[src/rtl/sdr_bit_sequencer.sv]
// SCL generator and bit-counter sequencer for one SDR transfer of N words.
// Optional SCL low-phase stretching is enabled by defining SDR_SEQ_STRETCH_EN.
module sdr_bit_sequencer #(
    parameter int DIV           = 2,
    parameter int BITS_PER_WORD = 9,
    parameter int CNT_W         = 5
) (
    input  logic             i_sys_clk,
    input  logic             i_rst_n,
    input  logic             i_start,
    input  logic [7:0]       i_num_words,
    input  logic             i_abort,
`ifdef SDR_SEQ_STRETCH_EN
    input  logic             i_stretch,
`endif
    input  logic [CNT_W-1:0] i_cnt_bit_count,
    output logic             o_bitcnt_en,
    output logic             o_scl,
    output logic             o_scl_pos_edge,
    output logic             o_scl_neg_edge,
    output logic             o_busy,
    output logic             o_word_done,
    output logic             o_done,
    output logic             o_aborted,
    output logic [7:0]       o_words_left
);

    localparam int DIV_W = (DIV > 1) ? $clog2(DIV) : 1;
    localparam logic [DIV_W-1:0] DIV_LAST  = DIV_W'(DIV - 1);
    localparam logic [CNT_W-1:0] WORD_LAST = CNT_W'(BITS_PER_WORD - 1);

    typedef enum logic [2:0] {
        ST_IDLE,
        ST_SETUP,
        ST_LOW,
        ST_HIGH,
        ST_STOP
    } state_t;

    state_t           state_reg;
    logic [DIV_W-1:0] div_cnt_reg;
    logic             scl_reg;
    logic             bitcnt_en_reg;
    logic             pos_edge_reg;
    logic             neg_edge_reg;
    logic             busy_reg;
    logic             word_done_reg;
    logic             done_reg;
    logic             aborted_reg;
    logic [7:0]       words_left_reg;
    logic             word_end_reg;
    logic             last_word_reg;

    logic div_last;
    logic stretch_hold;
    logic at_word_end;

    assign div_last    = (div_cnt_reg == DIV_LAST);
    assign at_word_end = (i_cnt_bit_count == WORD_LAST);

`ifdef SDR_SEQ_STRETCH_EN
    assign stretch_hold = i_stretch;
`else
    assign stretch_hold = 1'b0;
`endif

    always_ff @(posedge i_sys_clk) begin
        if (!i_rst_n) begin
            state_reg      <= ST_IDLE;
            div_cnt_reg    <= '0;
            scl_reg        <= 1'b1;
            bitcnt_en_reg  <= 1'b0;
            pos_edge_reg   <= 1'b0;
            neg_edge_reg   <= 1'b0;
            busy_reg       <= 1'b0;
            word_done_reg  <= 1'b0;
            done_reg       <= 1'b0;
            aborted_reg    <= 1'b0;
            words_left_reg <= 8'd0;
            word_end_reg   <= 1'b0;
            last_word_reg  <= 1'b0;
        end else begin
            pos_edge_reg  <= 1'b0;
            neg_edge_reg  <= 1'b0;
            word_done_reg <= 1'b0;
            done_reg      <= 1'b0;
            aborted_reg   <= 1'b0;

            // The word counter lags the word-end strobe by one cycle.
            if (word_done_reg) begin
                words_left_reg <= words_left_reg - 8'd1;
            end

            if (i_abort && (state_reg != ST_IDLE)) begin
                state_reg      <= ST_IDLE;
                div_cnt_reg    <= '0;
                scl_reg        <= 1'b1;
                bitcnt_en_reg  <= 1'b0;
                busy_reg       <= 1'b0;
                words_left_reg <= 8'd0;
                aborted_reg    <= 1'b1;
                word_end_reg   <= 1'b0;
                last_word_reg  <= 1'b0;
            end else begin
                case (state_reg)
                    ST_IDLE: begin
                        scl_reg       <= 1'b1;
                        bitcnt_en_reg <= 1'b0;
                        busy_reg      <= 1'b0;
                        div_cnt_reg   <= '0;
                        if (i_start) begin
                            if (i_num_words != 8'd0) begin
                                state_reg      <= ST_SETUP;
                                words_left_reg <= i_num_words;
                                busy_reg       <= 1'b1;
                                bitcnt_en_reg  <= 1'b1;
                            end else begin
                                done_reg <= 1'b1;
                            end
                        end
                    end

                    ST_SETUP: begin
                        if (div_last) begin
                            state_reg    <= ST_LOW;
                            div_cnt_reg  <= '0;
                            scl_reg      <= 1'b0;
                            neg_edge_reg <= 1'b1;
                        end else begin
                            div_cnt_reg <= div_cnt_reg + 1'b1;
                        end
                    end

                    ST_LOW: begin
                        // Restores the enable after a one-cycle word-boundary clear.
                        bitcnt_en_reg <= 1'b1;
                        if (!stretch_hold) begin
                            if (div_last) begin
                                state_reg     <= ST_HIGH;
                                div_cnt_reg   <= '0;
                                scl_reg       <= 1'b1;
                                pos_edge_reg  <= 1'b1;
                                word_done_reg <= at_word_end;
                                word_end_reg  <= at_word_end;
                                last_word_reg <= at_word_end && (words_left_reg == 8'd1);
                            end else begin
                                div_cnt_reg <= div_cnt_reg + 1'b1;
                            end
                        end
                    end

                    ST_HIGH: begin
                        if (div_last) begin
                            div_cnt_reg  <= '0;
                            word_end_reg <= 1'b0;
                            if (last_word_reg) begin
                                state_reg     <= ST_STOP;
                                bitcnt_en_reg <= 1'b0;
                                last_word_reg <= 1'b0;
                            end else begin
                                state_reg     <= ST_LOW;
                                scl_reg       <= 1'b0;
                                neg_edge_reg  <= 1'b1;
                                bitcnt_en_reg <= !word_end_reg;
                            end
                        end else begin
                            div_cnt_reg <= div_cnt_reg + 1'b1;
                        end
                    end

                    ST_STOP: begin
                        if (div_last) begin
                            state_reg   <= ST_IDLE;
                            div_cnt_reg <= '0;
                            done_reg    <= 1'b1;
                            busy_reg    <= 1'b0;
                        end else begin
                            div_cnt_reg <= div_cnt_reg + 1'b1;
                        end
                    end

                    default: begin
                        state_reg     <= ST_IDLE;
                        div_cnt_reg   <= '0;
                        scl_reg       <= 1'b1;
                        bitcnt_en_reg <= 1'b0;
                        busy_reg      <= 1'b0;
                    end
                endcase
            end
        end
    end

    assign o_bitcnt_en    = bitcnt_en_reg;
    assign o_scl          = scl_reg;
    assign o_scl_pos_edge = pos_edge_reg;
    assign o_scl_neg_edge = neg_edge_reg;
    assign o_busy         = busy_reg;
    assign o_word_done    = word_done_reg;
    assign o_done         = done_reg;
    assign o_aborted      = aborted_reg;
    assign o_words_left   = words_left_reg;

endmodule

[config.mk]
export PLATFORM = asap7
export DESIGN_NAME = sdr_bit_sequencer
export DESIGN_NICKNAME = d
export VERILOG_FILES = /design/src/rtl/sdr_bit_sequencer.sv
export SDC_FILE = /design/constraint.sdc
export NUM_CORES = 1
export LEC_CHECK = 0
export BUFFER_PORTS_ARGS = -buffer_cell BUFx2_ASAP7_75t_R
export CAP_MARGIN = 20
export CORE_ASPECT_RATIO = 1.4
export CORE_MARGIN = 1
export CORE_UTILIZATION = 45
export CORNER = WC
export CTS_CLUSTER_DIAMETER = 5
export DETAILED_ROUTE_END_ITERATION = 16
export PLACE_DENSITY = 0.84
export SLEW_MARGIN = 15
export SYNTH_ARGS = -nofsm -noshare
export SYNTH_HDL_FRONTEND = slang
export SYNTH_SLANG_ARGS = --single-unit
export TNS_END_PERCENT = 20
[constraint.sdc]
# times in ps, capacitances in fF
create_clock -name i_sys_clk -period 370 [get_ports i_sys_clk]
set_input_delay 18.5 -clock i_sys_clk [delete_from_list [all_inputs] [get_ports i_sys_clk]]
set_output_delay 18.5 -clock i_sys_clk [all_outputs]
set_load 5 [all_outputs]
## Yosys cells after proc, flatten, opt, wreduce, memory -nomap -nowiden

Cells that the tools add are included.

| word-level totals | value |
|---|---|
| output and inout port bits | 16 |
| register bits after elaboration | 22 |
| word-level logic and storage cells | 89 |
| memory bits (read-only) | 0 |
| memory bits (writable) | 0 |
| input port bits | 17 |
| latch bits | 0 |
| memories kept | 0 |

| cells by class | value |
|---|---|
| reductions and logical operators | 19 |
| shift operators | 0 |
| multipliers | 0 |
| bitwise gates (word level) | 7 |
| magnitude comparators | 0 |
| multiplexer cells | 35 |
| eq/ne operators | 13 |
| $add $sub $neg | 2 |
| div/mod/pow operators | 0 |

Operators with widths:

| cell | count |
|---|---|
| $mux W8 | 4 |
| $mux W3 | 7 |
| $mux W1 | 16 |
| $pmux W3 S5 | 1 |
| $ne A2 B2 Y1 const B | 7 |
| $reduce_or A4 Y1 | 3 |
| $eq A8 B1 Y1 const B | 1 |
| $pmux W1 S2 | 4 |
| $pmux W1 S4 | 2 |
| $reduce_bool A8 Y1 | 1 |
| $sub A8 B1 Y8 const B | 1 |
| $not A1 Y1 | 7 |
| $eq A3 B2 Y1 const B | 2 |
| $reduce_and A6 Y1 | 1 |
| $reduce_or A3 Y1 | 2 |
| $eq A5 B4 Y1 const B | 1 |
| $reduce_and A5 Y1 | 1 |
| $reduce_and A2 Y1 | 2 |
| $reduce_or A2 Y1 | 2 |
| $eq A3 B1 Y1 const B | 1 |
| $eq A3 B3 Y1 const B | 1 |
| $logic_not A3 Y1 | 1 |
| $pmux W1 S3 | 1 |
| $reduce_and A3 Y1 | 1 |
| other kinds (5) | 6 |

## Longest topological paths before layout

Gate-level depths: netlist (run 1).

| depth | value |
|---|---|
| depth in word-level cells | 5 |
| depth in mapped cells | 7 |
| gate-level depth less buffers | 4 |

## Worst setup path after synthesis (run 1)

No wires, ideal clock.

| path | value |
|---|---|
| path kind | register to register |
| start | register state_reg[1] |
| end | register state_reg[2] |
| cell stages (with the launch flop) | 6 |
| buffers on the path | 1 |
| setup time | 29.8 ps |
| arrival | 326.0 ps |
| period minus slack after synthesis | 355.8 ps |
| slack | 14.2 ps |
| required time | 340.2 ps |
| path through | DFFHQNx1 -> BUFx2 -> AO21x1 -> AND3x1 -> OR5x1 -> AOI21x1 |

| on the way | value |
|---|---|
| longest elaborated chain between the ends | 3 |
| elaborated cells on any way between the ends | 16 |
| those cells by class | eq/ne (10); mux (1); reduce/logical (5) |

RTL lines:

| what | line | RTL |
|---|---|---|
| from (decl) | 40 | `state_t state_reg;` |
| from (signal assigned) | 69 | `state_reg <= ST_IDLE;` |
| from (signal assigned) | 95 | `state_reg <= ST_IDLE;` |
| from (signal assigned) | 113 | `state_reg <= ST_SETUP;` |
| $eq A3 B1 Y1, or another cell as far along | 105 | `case (state_reg)` |
| $ne A2 B2 Y1 (no line) or $logic_and A1 B1 Y1 (tied branches) | n/a |  |
| $reduce_and A6 Y1 (no line) or $reduce_or A2 Y1 (tied branches) | n/a |  |

Parallel ways exist; a longest one is shown, timed or not.
A chain may end at the register's enable or synchronous reset.

## Final worst setup path (run 1)

| path | value |
|---|---|
| start | register state_reg[0] |
| end | register last_word_reg |

| on the way | value |
|---|---|
| longest elaborated chain between the ends | 3 |
| elaborated cells on any way between the ends | 10 |
| those cells by class | eq/ne (4); mux (1); reduce/logical (5) |

RTL lines:

| what | line | RTL |
|---|---|---|
| $eq A3 B2 Y1 or $reduce_bool A3 Y1 (tied branches) | 105, 94 |  |
| $ne A2 B2 Y1 (no line), or another cell as far along | n/a |  |
| $reduce_and A3 Y1 (no line) or $reduce_or A2 Y1 (tied branches) | n/a |  |
| to (signal assigned) | 145 | `last_word_reg <= at_word_end && (words_left_reg == 8'd1);` |
| to (decl) | 52 | `logic last_word_reg;` |

Parallel ways exist; a longest one is shown, timed or not.

==> results of run 1 <==
[power groups by stage]
stage          combinational, mW  sequential, mW  clock (mW)
4_1_cts                   0.0402          0.0646      0.0257
3_3_place_gp              0.0374          0.0669           0
2_1_floorplan             0.0325          0.0648           0
6_report                  0.0405          0.0647      0.0260
3_5_place_dp              0.0376          0.0669           0
5_1_grt                   0.0421          0.0650      0.0274
[routing by layer]
metal	vias to the layer above	share of wire, %
M1	642	-
M4	16	10
M5	0	3.2
M3	98	54
M7	-	0
M6	0	0
M2	840	32
[timing repair]
item	4_1_cts	5_1_grt
hold endpoints to repair	13	1
setup buffers	0	0
hold buffers	20	1
[placed cells by master (no fill, tap or decap)]
cell type,count
OA31x2,3
AO221x1,1
AOI21x1,4
OR3x1,7
AO21x1,8
NOR3x1,1
INVx1,23
XNOR2x2,5
AND5x1,4
OR5x1,1
OR4x1,3
BUFx3,1
NOR2x1,4
AND2x2,4
DFFHQNx1,22
NOR2x2,1
OA21x2,5
AO22x1,1
INVx3,2
AND4x1,8
OA211x2,3
AOI211x1,1
BUFx2,65
OR2x2,2
OAI21x1,3
NAND2x1,8
AND5x2,1
NAND3x1,1
AND3x1,8
AO32x1,6
INVx2,1
[metrics by stage]
step	instances	power, mW	cell area (um^2)	hold slack, ps
after detailed placement	238	0.104	22.6	50.3
after floorplan	156	0.0973	19.3	21.4
after global placement	238	0.104	22.6	49.7
after CTS	262	0.130	24.3	0.176
after global routing	263	0.134	24.4	0.702
final	263	0.131	24.4	1.59
[tightest hold or removal path: stages]
cell	delay (ps)
BUFx2	23
BUFx2	29
NAND2x1	19
AOI21x1	16
[worst min-delay path by stage]
| stage | startpoint | endpoint | cells after the start |
|---|---|---|---|
| floorplan | i_abort | o_aborted | 1 |
| global placement | i_abort | o_aborted | 2 |
| detailed placement | i_abort | o_aborted | 2 |
| CTS | i_num_words[3] | o_words_left[3] | 4 |
| global route | i_num_words[1] | o_words_left[1] | 4 |
| finish | i_num_words[1] | o_words_left[1] | 4 |
[Yosys cell counts]
cell / instances / share of area (%)
NOR3x1: 1 / 0.83
OA21x2: 5 / 2.6
BUFx6f: 2 / 1.5
OA211x2: 3 / 1.8
AND4x1: 8 / 4.2
AND3x1: 8 / 3.6
OR4x1: 3 / 1.6
DFFHQNx1: 22 / 33
OR2x2: 2 / 0.91
AND2x2: 4 / 1.8
NOR2x2: 1 / 0.76
AOI211x1: 1 / 0.91
NAND3x1: 1 / 0.83
AO221x1: 1 / 0.76
AO32x1: 6 / 3.6
OA31x2: 3 / 3.4
OR3x1: 7 / 3.2
NAND2x1: 8 / 3.6
INVx1: 23 / 5.2
OAI21x1: 3 / 1.8
AOI21x1: 4 / 2.4
XNOR2x2: 5 / 4.2
AO21x1: 8 / 3.6
AND5x1: 4 / 2.4
AND5x2: 1 / 1.5
INVx3: 1 / 0.38
INVx2: 1 / 0.30
BUFx3: 7 / 3.2
AO22x1: 1 / 0.68
OR5x1: 1 / 0.60
BUFx2: 7 / 2.6
NOR2x1: 4 / 1.8
[final cells by class]
class                           count  share of cell area (%)
Clock inverter                      1                   0.299
Inverter                           25                    4.66
Multi-Input combinational cell     93                    42.3
Sequential cell                    22                    26.3
Clock buffer                        3                   0.896
Timing Repair Buffer               63                    18.9
Tap cell                           56                    6.69
[kinds of logic (layout without fill, tap and decap cells)]
group | Yosys count | in the layout | share of synthesized area (%)
and+or+nand+nor | 53 | 53 | 27.7
buffers and inverters | 41 | 92 | 13.2
DFF | 22 | 22 | 33.2
xor gates and xnor gates | 5 | 5 | 4.15
AOI/OAI and AO/OA | 35 | 35 | 21.7
==> results.sh, run 1 <==
export IMPL_outcome="finished clean"
export IMPL_syn2layout_area_growth_pct=26.5
export IMPL_first_pass_iters=2
export IMPL_rrSetupSlack_ps=10
export IMPL_cp_start_kind="register"
export IMPL_fin_crit_sh_pct=97.2
export IMPL_final_core_util_pct=58.6
export IMPL_swShare_pct=33.3
export IMPL_power_switching_uw=43.7
export IMPL_post_drt_wl_per_cell_um=1.53
export IMPL_drv_slew=0
export IMPL_max_cap_violations=0
export IMPL_cp_depth=4
export IMPL_path_buf_inv=0
export IMPL_slowest_delay_ps=134
export IMPL_wl_m2_um=128
export IMPL_grt_util_all_layers_pct=6.72
export IMPL_dp_hpwl_um=299
export IMPL_io_pins=33
export IMPL_rsz0062_at_grt="false"
export IMPL_hold_class="in2reg"
export IMPL_power_share_combinational_pct=30.9
export IMPL_grt_pass1_wl_um=664
export IMPL_grt_max_degree=14
export IMPL_route_m3_wl_um=217
export IMPL_ir_drop_mv=2.19
export IMPL_path_class="reg2reg"
export IMPL_worstSetupEndpointType="register"
export IMPL_grt_overflow=0
export IMPL_io_buffers=32
export IMPL_use_m4_pct=3.12
export IMPL_gp_congestion=0.498
export IMPL_period_minus_slack_ps=360
export IMPL_top_usage_layer="M3"
export IMPL_pwr_share_clk_pct=19.8
export IMPL_dp_slack_ps=24.0
export IMPL_viasPerCell=6.07
export IMPL_clk_pin_slew_ps=62
export IMPL_leakage_nw=294
export IMPL_skew_ps=7.66
export IMPL_r2r_start="state_reg[0]"
export IMPL_path_cells="AND3x1 -> OA21x2 -> AND2x2 -> AO32x1"
export IMPL_crit_path_top_delay_cell="DFFHQNx1"
export IMPL_critPathLaunch="state_reg[0]"
export IMPL_cts_made_buffers=3
export IMPL_power_density_nw_per_um2=5370
export IMPL_r2r_end="last_word_reg"
export IMPL_endpoint="last_word_reg"
export IMPL_seq_area_um2=6.42
export IMPL_ys_seq_area_share_pct=33.2
export IMPL_syn_area_per_cell_um2=0.124
export IMPL_start_util_pct=46.4
export IMPL_clock_fmax_ghz=2.78
export IMPL_die_x_um=7.54
export IMPL_rows=28
export IMPL_tightest_slew_ps=119
export IMPL_largest_reg_flops=8
export IMPL_synth_nets=173
export IMPL_synth_cell_types=32
export IMPL_cp_data_required_time_ps=425
export IMPL_synth_area_um2=19.3
export IMPL_antenna_left=0
export IMPL_use_m2_pct=12.6
export IMPL_n_antenna_cell=0
export IMPL_p_seq_share_pct=49.3
export IMPL_drive_gt1_share_pct=44.9
export IMPL_fillCellCount=215
export IMPL_die_area_um2=73.5
export IMPL_multi_input_area_um2=10.3
export IMPL_drt_iter0_markers=41
export IMPL_cts_tree="built"
export IMPL_clk_latency_ps=75
export IMPL_worst_slack_ps=10.3
export IMPL_crit_fanout=12
export IMPL_slew_limit_headroom_pct=62.8
export IMPL_syn_instance_count=156
export IMPL_clock_sinks=22
export IMPL_h_tree_depth=1
export IMPL_m4WireLength_um=42
export IMPL_grt_pass1_vias=1529
export IMPL_cts_resized=0
export IMPL_coreArea_um2=41.6
export IMPL_setup_viol=0
export IMPL_finalSetupTns_ps=0
export IMPL_nets=225
export IMPL_clockBufferDepth=2
export IMPL_finalHoldViolCount=0
export IMPL_cp_top_family="flip-flops"
export IMPL_arrival_ps=415
export IMPL_ff2ff_path_depth=4
export IMPL_finalWirelength_um=402
export IMPL_drc_errors=0
export IMPL_yosysWarnings=1
export IMPL_ys_ff_latch=22
export IMPL_cellInternalPower_uw=87.1
export IMPL_die_y_um=9.75
export IMPL_clk_root_buffer_cell="BUFx2"
export IMPL_num_vias=1596
export IMPL_use_m3_pct=14.8
(Power assumes the default switching activity.)
==> run 2, diff against run 1 <==
ABC_AREA = 1   (was default)
GPL_ROUTABILITY_DRIVEN = 0   (was default)
PLACE_DENSITY = 0.83   (was 0.84)
==> run 2 against run 1 <==
First-iteration DRC count fell by 41%. Clock power is 2% lower. Critical path depth grew 2. Critical path type unchanged. Largest cell class unchanged.
==> results.sh, run 2 <==
export IMPL_leakage_nw=299
export IMPL_viasPerCell=5.18
export IMPL_synth_most_common_cell="INVx1"
export IMPL_rrSetupSlack_ps=21
export IMPL_ys_ff_latch=22
export IMPL_wl_m2_um=114
export IMPL_drc_errors=0
export IMPL_swShare_pct=44.8
export IMPL_largest_reg_flops=8
export IMPL_die_x_um=7.67
export IMPL_finalHoldViolCount=0
export IMPL_final_core_util_pct=57.3
export IMPL_p_seq_share_pct=36.1
export IMPL_cellInternalPower_uw=131
export IMPL_arrival_ps=402
export IMPL_max_cap_violations=0
export IMPL_grt_util_all_layers_pct=5.95
export IMPL_nets=240
export IMPL_post_drt_wl_per_cell_um=1.22
export IMPL_netlist_top_cells_count="INVx1, NAND2x1, DFFHQNx1"
export IMPL_clk_latency_ps=73
export IMPL_fillCellCount=255
export IMPL_start_util_pct=46.1
export IMPL_syn_instance_count=172
export IMPL_antenna_left=0
export IMPL_multi_input_area_um2=11.5
export IMPL_final_cell_count_no_fill=280
export IMPL_hold_class="in2reg"
export IMPL_drive_gt1_share_pct=36.9
export IMPL_io_buffers=32
export IMPL_drt_iter0_markers=24
export IMPL_ys_flop_type="DFFHQNx1"
export IMPL_syn_area_per_cell_um2=0.118
export IMPL_slew_limit_headroom_pct=68.0
export IMPL_clockBufferDepth=2
export IMPL_placed_cells=260
export IMPL_path_buf_inv=1
export IMPL_cp_data_required_time_ps=422
export IMPL_slowest_delay_ps=119
export IMPL_seq_area_um2=6.42
export IMPL_worstSetupEndpointType="register"
export IMPL_m4WireLength_um=21
export IMPL_skew_ps=7.65
export IMPL_crit_fanout=9
export IMPL_mostFrequentLayoutCell="BUFx2"
export IMPL_synth_top_area_share_pct=31.7
export IMPL_synth_area_um2=20.3
export IMPL_pwr_share_clk_pct=10.7
export IMPL_power_share_combinational_pct=53.2
export IMPL_drv_slew=0
export IMPL_power_density_nw_per_um2=9440
export IMPL_clk_pin_slew_ps=64
export IMPL_path_cells="AND3x4 -> NAND2x1 -> NOR2x2 -> INVx4 -> OAI21x1 -> AOI21x1"
export IMPL_grt_overflow=0
export IMPL_h_tree_depth=1
export IMPL_die_y_um=9.94
export IMPL_period_minus_slack_ps=349
export IMPL_cts_made_buffers=3
export IMPL_grt_pass1_wl_um=599
export IMPL_cts_tree="built"
export IMPL_synth_nets=189
export IMPL_ir_drop_mv=4.82
export IMPL_grt_pass1_vias=1495
export IMPL_finalWirelength_um=342
export IMPL_top_layer_used="M5"
export IMPL_clock_fmax_ghz=2.86
export IMPL_fin_crit_sh_pct=94.4
export IMPL_syn2layout_area_growth_pct=24.5
export IMPL_crit_path_top_delay_cell="DFFHQNx1"
export IMPL_cp_start_kind="register"
export IMPL_num_vias=1450
export IMPL_first_pass_iters=4
export IMPL_io_pins=33
export IMPL_setup_viol=0
export IMPL_route_m3_wl_um=188
export IMPL_clk_root_buffer_cell="BUFx2"
export IMPL_tightest_slew_ps=102
export IMPL_cts_resized=0
export IMPL_yosysWarnings=1
export IMPL_grt_max_degree=15
export IMPL_synth_cell_types=26
export IMPL_ys_seq_area_share_pct=31.7
export IMPL_n_antenna_cell=0
export IMPL_outcome="finished clean"
export IMPL_finalSetupTns_ps=0
export IMPL_power_switching_uw=107
export IMPL_rows=29
export IMPL_synth_largest_area_cell="DFFHQNx1"
export IMPL_cp_top_family="simple AND/OR/NAND/NOR gates"
export IMPL_clock_sinks=22
export IMPL_dp_hpwl_um=283
export IMPL_netlist_top_cells_area="DFFHQNx1, NAND2x1, AOI21x1"
export IMPL_rsz0062_at_grt="false"
export IMPL_synthArstFlopShare_pct=0
export IMPL_coreArea_um2=44.0
export IMPL_mostFrequentLayoutCells="BUFx2, INVx1, NAND2x1"
export IMPL_path_class="reg2reg"
export IMPL_die_area_um2=76.2
==> run 2: cell count changes in the layout (fill, tap and decap cells not counted), moves of 5 or more <==
cell	previous run	this run
NAND2x1	8	23
AOI21x1	4	15
INVx1	23	29
AND4x1	8	0
OAI21x1	3	12
XNOR2x2	5	0
BUFx2	65	52
NOR2x1	4	18
AO32x1	6	0
==> run 2: layer usage <==
| metal | track usage (%) | up-vias |
|---|---|---|
| M6 | 0 | 0 |
| M5 | 2.17 | 0 |
| M2 | 11.1 | 752 |
| M3 | 13.0 | 41 |
| M4 | 2.40 | 21 |
| M1 | - | 636 |
| M7 | 0 | - |
==> run 2: worst paths after layout <==
path	start	end	cells past startpoint
max reg2reg	state_reg[1]	o_words_left[5]	6
min reg2reg	o_scl	o_scl	3
max	state_reg[1]	o_words_left[5]	6
min	i_cnt_bit_count[0]	word_end_reg	5
==> run 2: layout make-up <==
type,count,share of cell area (%)
Multi-Input combinational cell,112,45.6
Sequential cell,22,25.4
Timing Repair Buffer,49,14.2
Inverter,35,6.94
Tap cell,58,6.71
Clock buffer,3,0.868
Clock inverter,1,0.289
==> run 2: power groups by stage <==
stage	registers (mW)	logic [mW]	clock network (mW)
after floorplan	0.0854	0.113	0
after global placement	0.0881	0.124	0
after detailed placement	0.0885	0.125	0
after CTS	0.0859	0.127	0.0255
after global routing	0.0869	0.133	0.0271
final	0.0859	0.127	0.0254
==> run 2: per-stage QoR <==
| stage | cell area [um^2] | worst slack, ps | hold slack (ps) | total power, mW |
|---|---|---|---|---|
| 2_1_floorplan | 20.3 | 49.0 | 22.4 | 0.199 |
| 3_3_place_gp | 23.8 | 38.8 | 51.1 | 0.212 |
| 3_5_place_dp | 23.8 | 31.7 | 52.0 | 0.213 |
| 4_1_cts | 25.1 | 22.1 | 0.415 | 0.239 |
| 5_1_grt | 25.2 | 5.00 | 1.27 | 0.247 |
| 6_report | 25.2 | 20.6 | 2.08 | 0.238 |
==> run 2: tightest hold or removal path, delay by kind of cell <==
kind                   cells  cell delay, ps
and+or+nand+nor            2              31
AOI/OAI and AO/OA          1              16
buffers and inverters      2              40
==> run 2: cell families (layout without fill, tap and decap cells) <==
logic type,count (synthesis),after routing,share of synthesized area (%)
AOI/OAI and AO/OA,40,40,22.0
and+or+nand+nor,71,71,34.0
buffers and inverters,38,88,11.6
xor gates and xnor gates,1,1,0.792
DFF,22,22,31.7
==> run 2: repair_timing <==
action	4_1_cts	5_1_grt
hold buffers	14	2
setup buffers	0	0
hold endpoints to repair	11	2
setup endpoints to repair	0	0
==> run 3, diff against run 2 <==
CELL_PAD_IN_SITES_DETAIL_PLACEMENT = 1   (was default)
CELL_PAD_IN_SITES_GLOBAL_PLACEMENT = 2   (was default)
CORE_ASPECT_RATIO = default   (was 1.4)
CORE_UTILIZATION = 31   (was 45)
PLACE_DENSITY = 0.9   (was 0.83)
==> run 3 against run 2 <==
Register-to-register slack hardly changed. Setup slack gained 1.0 ps. Maximum frequency increased by 0.29%.
==> results.sh, run 3 (synthesis gave the netlist of run 2 again) <==
export IMPL_cts_made_buffers=3
export IMPL_mostFrequentLayoutCells="BUFx2, INVx1, NAND2x1"
export IMPL_final_area_um2=25.0
export IMPL_grt_util_all_layers_pct=4.90
export IMPL_die_y_um=10.1
export IMPL_cp_data_required_time_ps=422
export IMPL_path_cells="AND3x4 -> NAND2x1 -> NOR2x2 -> INVx4 -> OAI21x1 -> AOI21x1"
export IMPL_drc_errors=0
export IMPL_die_x_um=10.1
export IMPL_setup_viol=0
export IMPL_use_m2_pct=11.1
export IMPL_io_buffers=32
export IMPL_worstSetupEndpointType="register"
export IMPL_n_antenna_cell=0
export IMPL_clock_sinks=22
export IMPL_skew_ps=6.06
export IMPL_crit_fanout=9
export IMPL_pwr_share_clk_pct=11.6
export IMPL_max_cap_violations=0
export IMPL_finalSetupTns_ps=0
export IMPL_use_m4_pct=1.09
export IMPL_dpl_cell_area_um2=23.8
export IMPL_cts_hold_buf=13
export IMPL_outcome="finished clean"
export IMPL_path_class="reg2reg"
export IMPL_rows=29
export IMPL_dp_hpwl_um=313
export IMPL_drive_gt1_share_pct=36.1
export IMPL_mostFrequentLayoutCell="BUFx2"
export IMPL_swShare_pct=44.1
export IMPL_drv_slew=0
export IMPL_antenna_left=0
export IMPL_h_tree_depth=1
export IMPL_tightest_slew_ps=99.4
export IMPL_worst_slack_ps=21.6
export IMPL_leakage_nw=297
export IMPL_cts_setup_buffers=0
export IMPL_first_pass_iters=3
export IMPL_finalWirelength_um=379
export IMPL_cp_start_kind="register"
export IMPL_grt_max_degree=15
export IMPL_clockBufferDepth=2
export IMPL_rsz0062_at_grt="false"
export IMPL_num_vias=1452
export IMPL_cellInternalPower_uw=134
export IMPL_start_util_pct=32.1
export IMPL_cts_tree="built"
export IMPL_hold_class="in2reg"
export IMPL_fin_crit_sh_pct=94.2
export IMPL_cts_resized=0
export IMPL_r2r_start="state_reg[1]"
export IMPL_grt_overflow=0
export IMPL_viasPerCell=5.24
export IMPL_p_seq_share_pct=34.9
export IMPL_io_pins=33
export IMPL_post_drt_wl_per_cell_um=1.37
export IMPL_use_m3_pct=9.51
export IMPL_path_buf_inv=1
export IMPL_power_density_nw_per_um2=9620
export IMPL_ir_drop_mv=1.81
export IMPL_die_area_um2=102
export IMPL_cp_top_family="simple AND/OR/NAND/NOR gates"
export IMPL_syn2layout_area_growth_pct=23.6
export IMPL_clock_fmax_ghz=2.87
export IMPL_grt_pass1_wl_um=630
export IMPL_coreArea_um2=63.0
export IMPL_finalHoldViolCount=0
export IMPL_critPathLaunch="state_reg[1]"
export IMPL_power_share_combinational_pct=53.5
export IMPL_largest_reg_flops=8
export IMPL_dp_slack_ps=31.2
export IMPL_slowest_delay_ps=119
export IMPL_nets=237
export IMPL_slew_limit_headroom_pct=68.9
export IMPL_power_switching_uw=106
export IMPL_clk_latency_ps=72
export IMPL_fillCellCount=417
export IMPL_period_minus_slack_ps=348
export IMPL_top_usage_layer="M2"
export IMPL_arrival_ps=400
export IMPL_clk_pin_slew_ps=62
export IMPL_drt_iter0_markers=9
export IMPL_grt_pass1_vias=1482
export IMPL_crit_path_top_delay_cell="DFFHQNx1"
export IMPL_clk_root_buffer_cell="BUFx2"
export IMPL_hold_start="i_num_words[4]"
-- run 3: cell types whose count changed in the layout (fill, tap and decap cells not counted) --
| cell | delta |
|---|---|
| INVx3 | -1 |
| BUFx2 | -3 |
| BUFx4f | +1 |
-- run 3: tightest hold or removal path, cell delays in order --
cell     delay, ps
BUFx2           23
BUFx2           29
NAND2x1         19
AOI21x1         15
-- run 3: metal layers --
metal  up-vias  wire [um]
M4          16         19
M6           0          0
M1         630          -
M3          51        170
M7           -          0
M2         755        171
M5           0         18
-- run 3: worst paths after layout --
check / to / slack, ps / cells past startpoint
worst max-delay path: o_words_left[5] / 22 / 6
worst min-delay path: o_words_left[4] / 1 / 4
worst max register to register: o_words_left[5] / 22 / 6
worst min register to register: o_scl / 91 / 3
-- run 3: power by group through the flow --
stage,sequential (mW),combinational (mW),clock (mW)
4_1_cts,0.0843,0.131,0.0288
2_1_floorplan,0.0854,0.113,0
3_3_place_gp,0.0868,0.127,0
5_1_grt,0.0850,0.137,0.0297
6_report,0.0841,0.129,0.0280
3_5_place_dp,0.0869,0.128,0
-- run 3: area by class of cell --
| type | instances | area [um^2] | share of cell area (%) |
|---|---|---|---|
| clock buffers | 4 | 0.335 | 1.34 |
| multi-input cells | 112 | 11.5 | 45.9 |
| inverters | 35 | 1.75 | 6.99 |
| flip-flops and latches | 22 | 6.42 | 25.6 |
| repair buffers | 46 | 3.35 | 13.4 |
| well taps | 58 | 1.69 | 6.76 |
-- run 3: through the flow --
step / instances / power, mW / util [%] / hold slack [ps]
floorplan: 172 / 0.199 / - / 22.4
global placement: 260 / 0.214 / 37.7 / 51.6
detailed placement: 260 / 0.215 / 37.7 / 52.3
CTS: 277 / 0.244 / 39.7 / 0.0737
global route: 277 / 0.252 / 39.7 / 0.0129
finish: 277 / 0.241 / 39.7 / 1.00
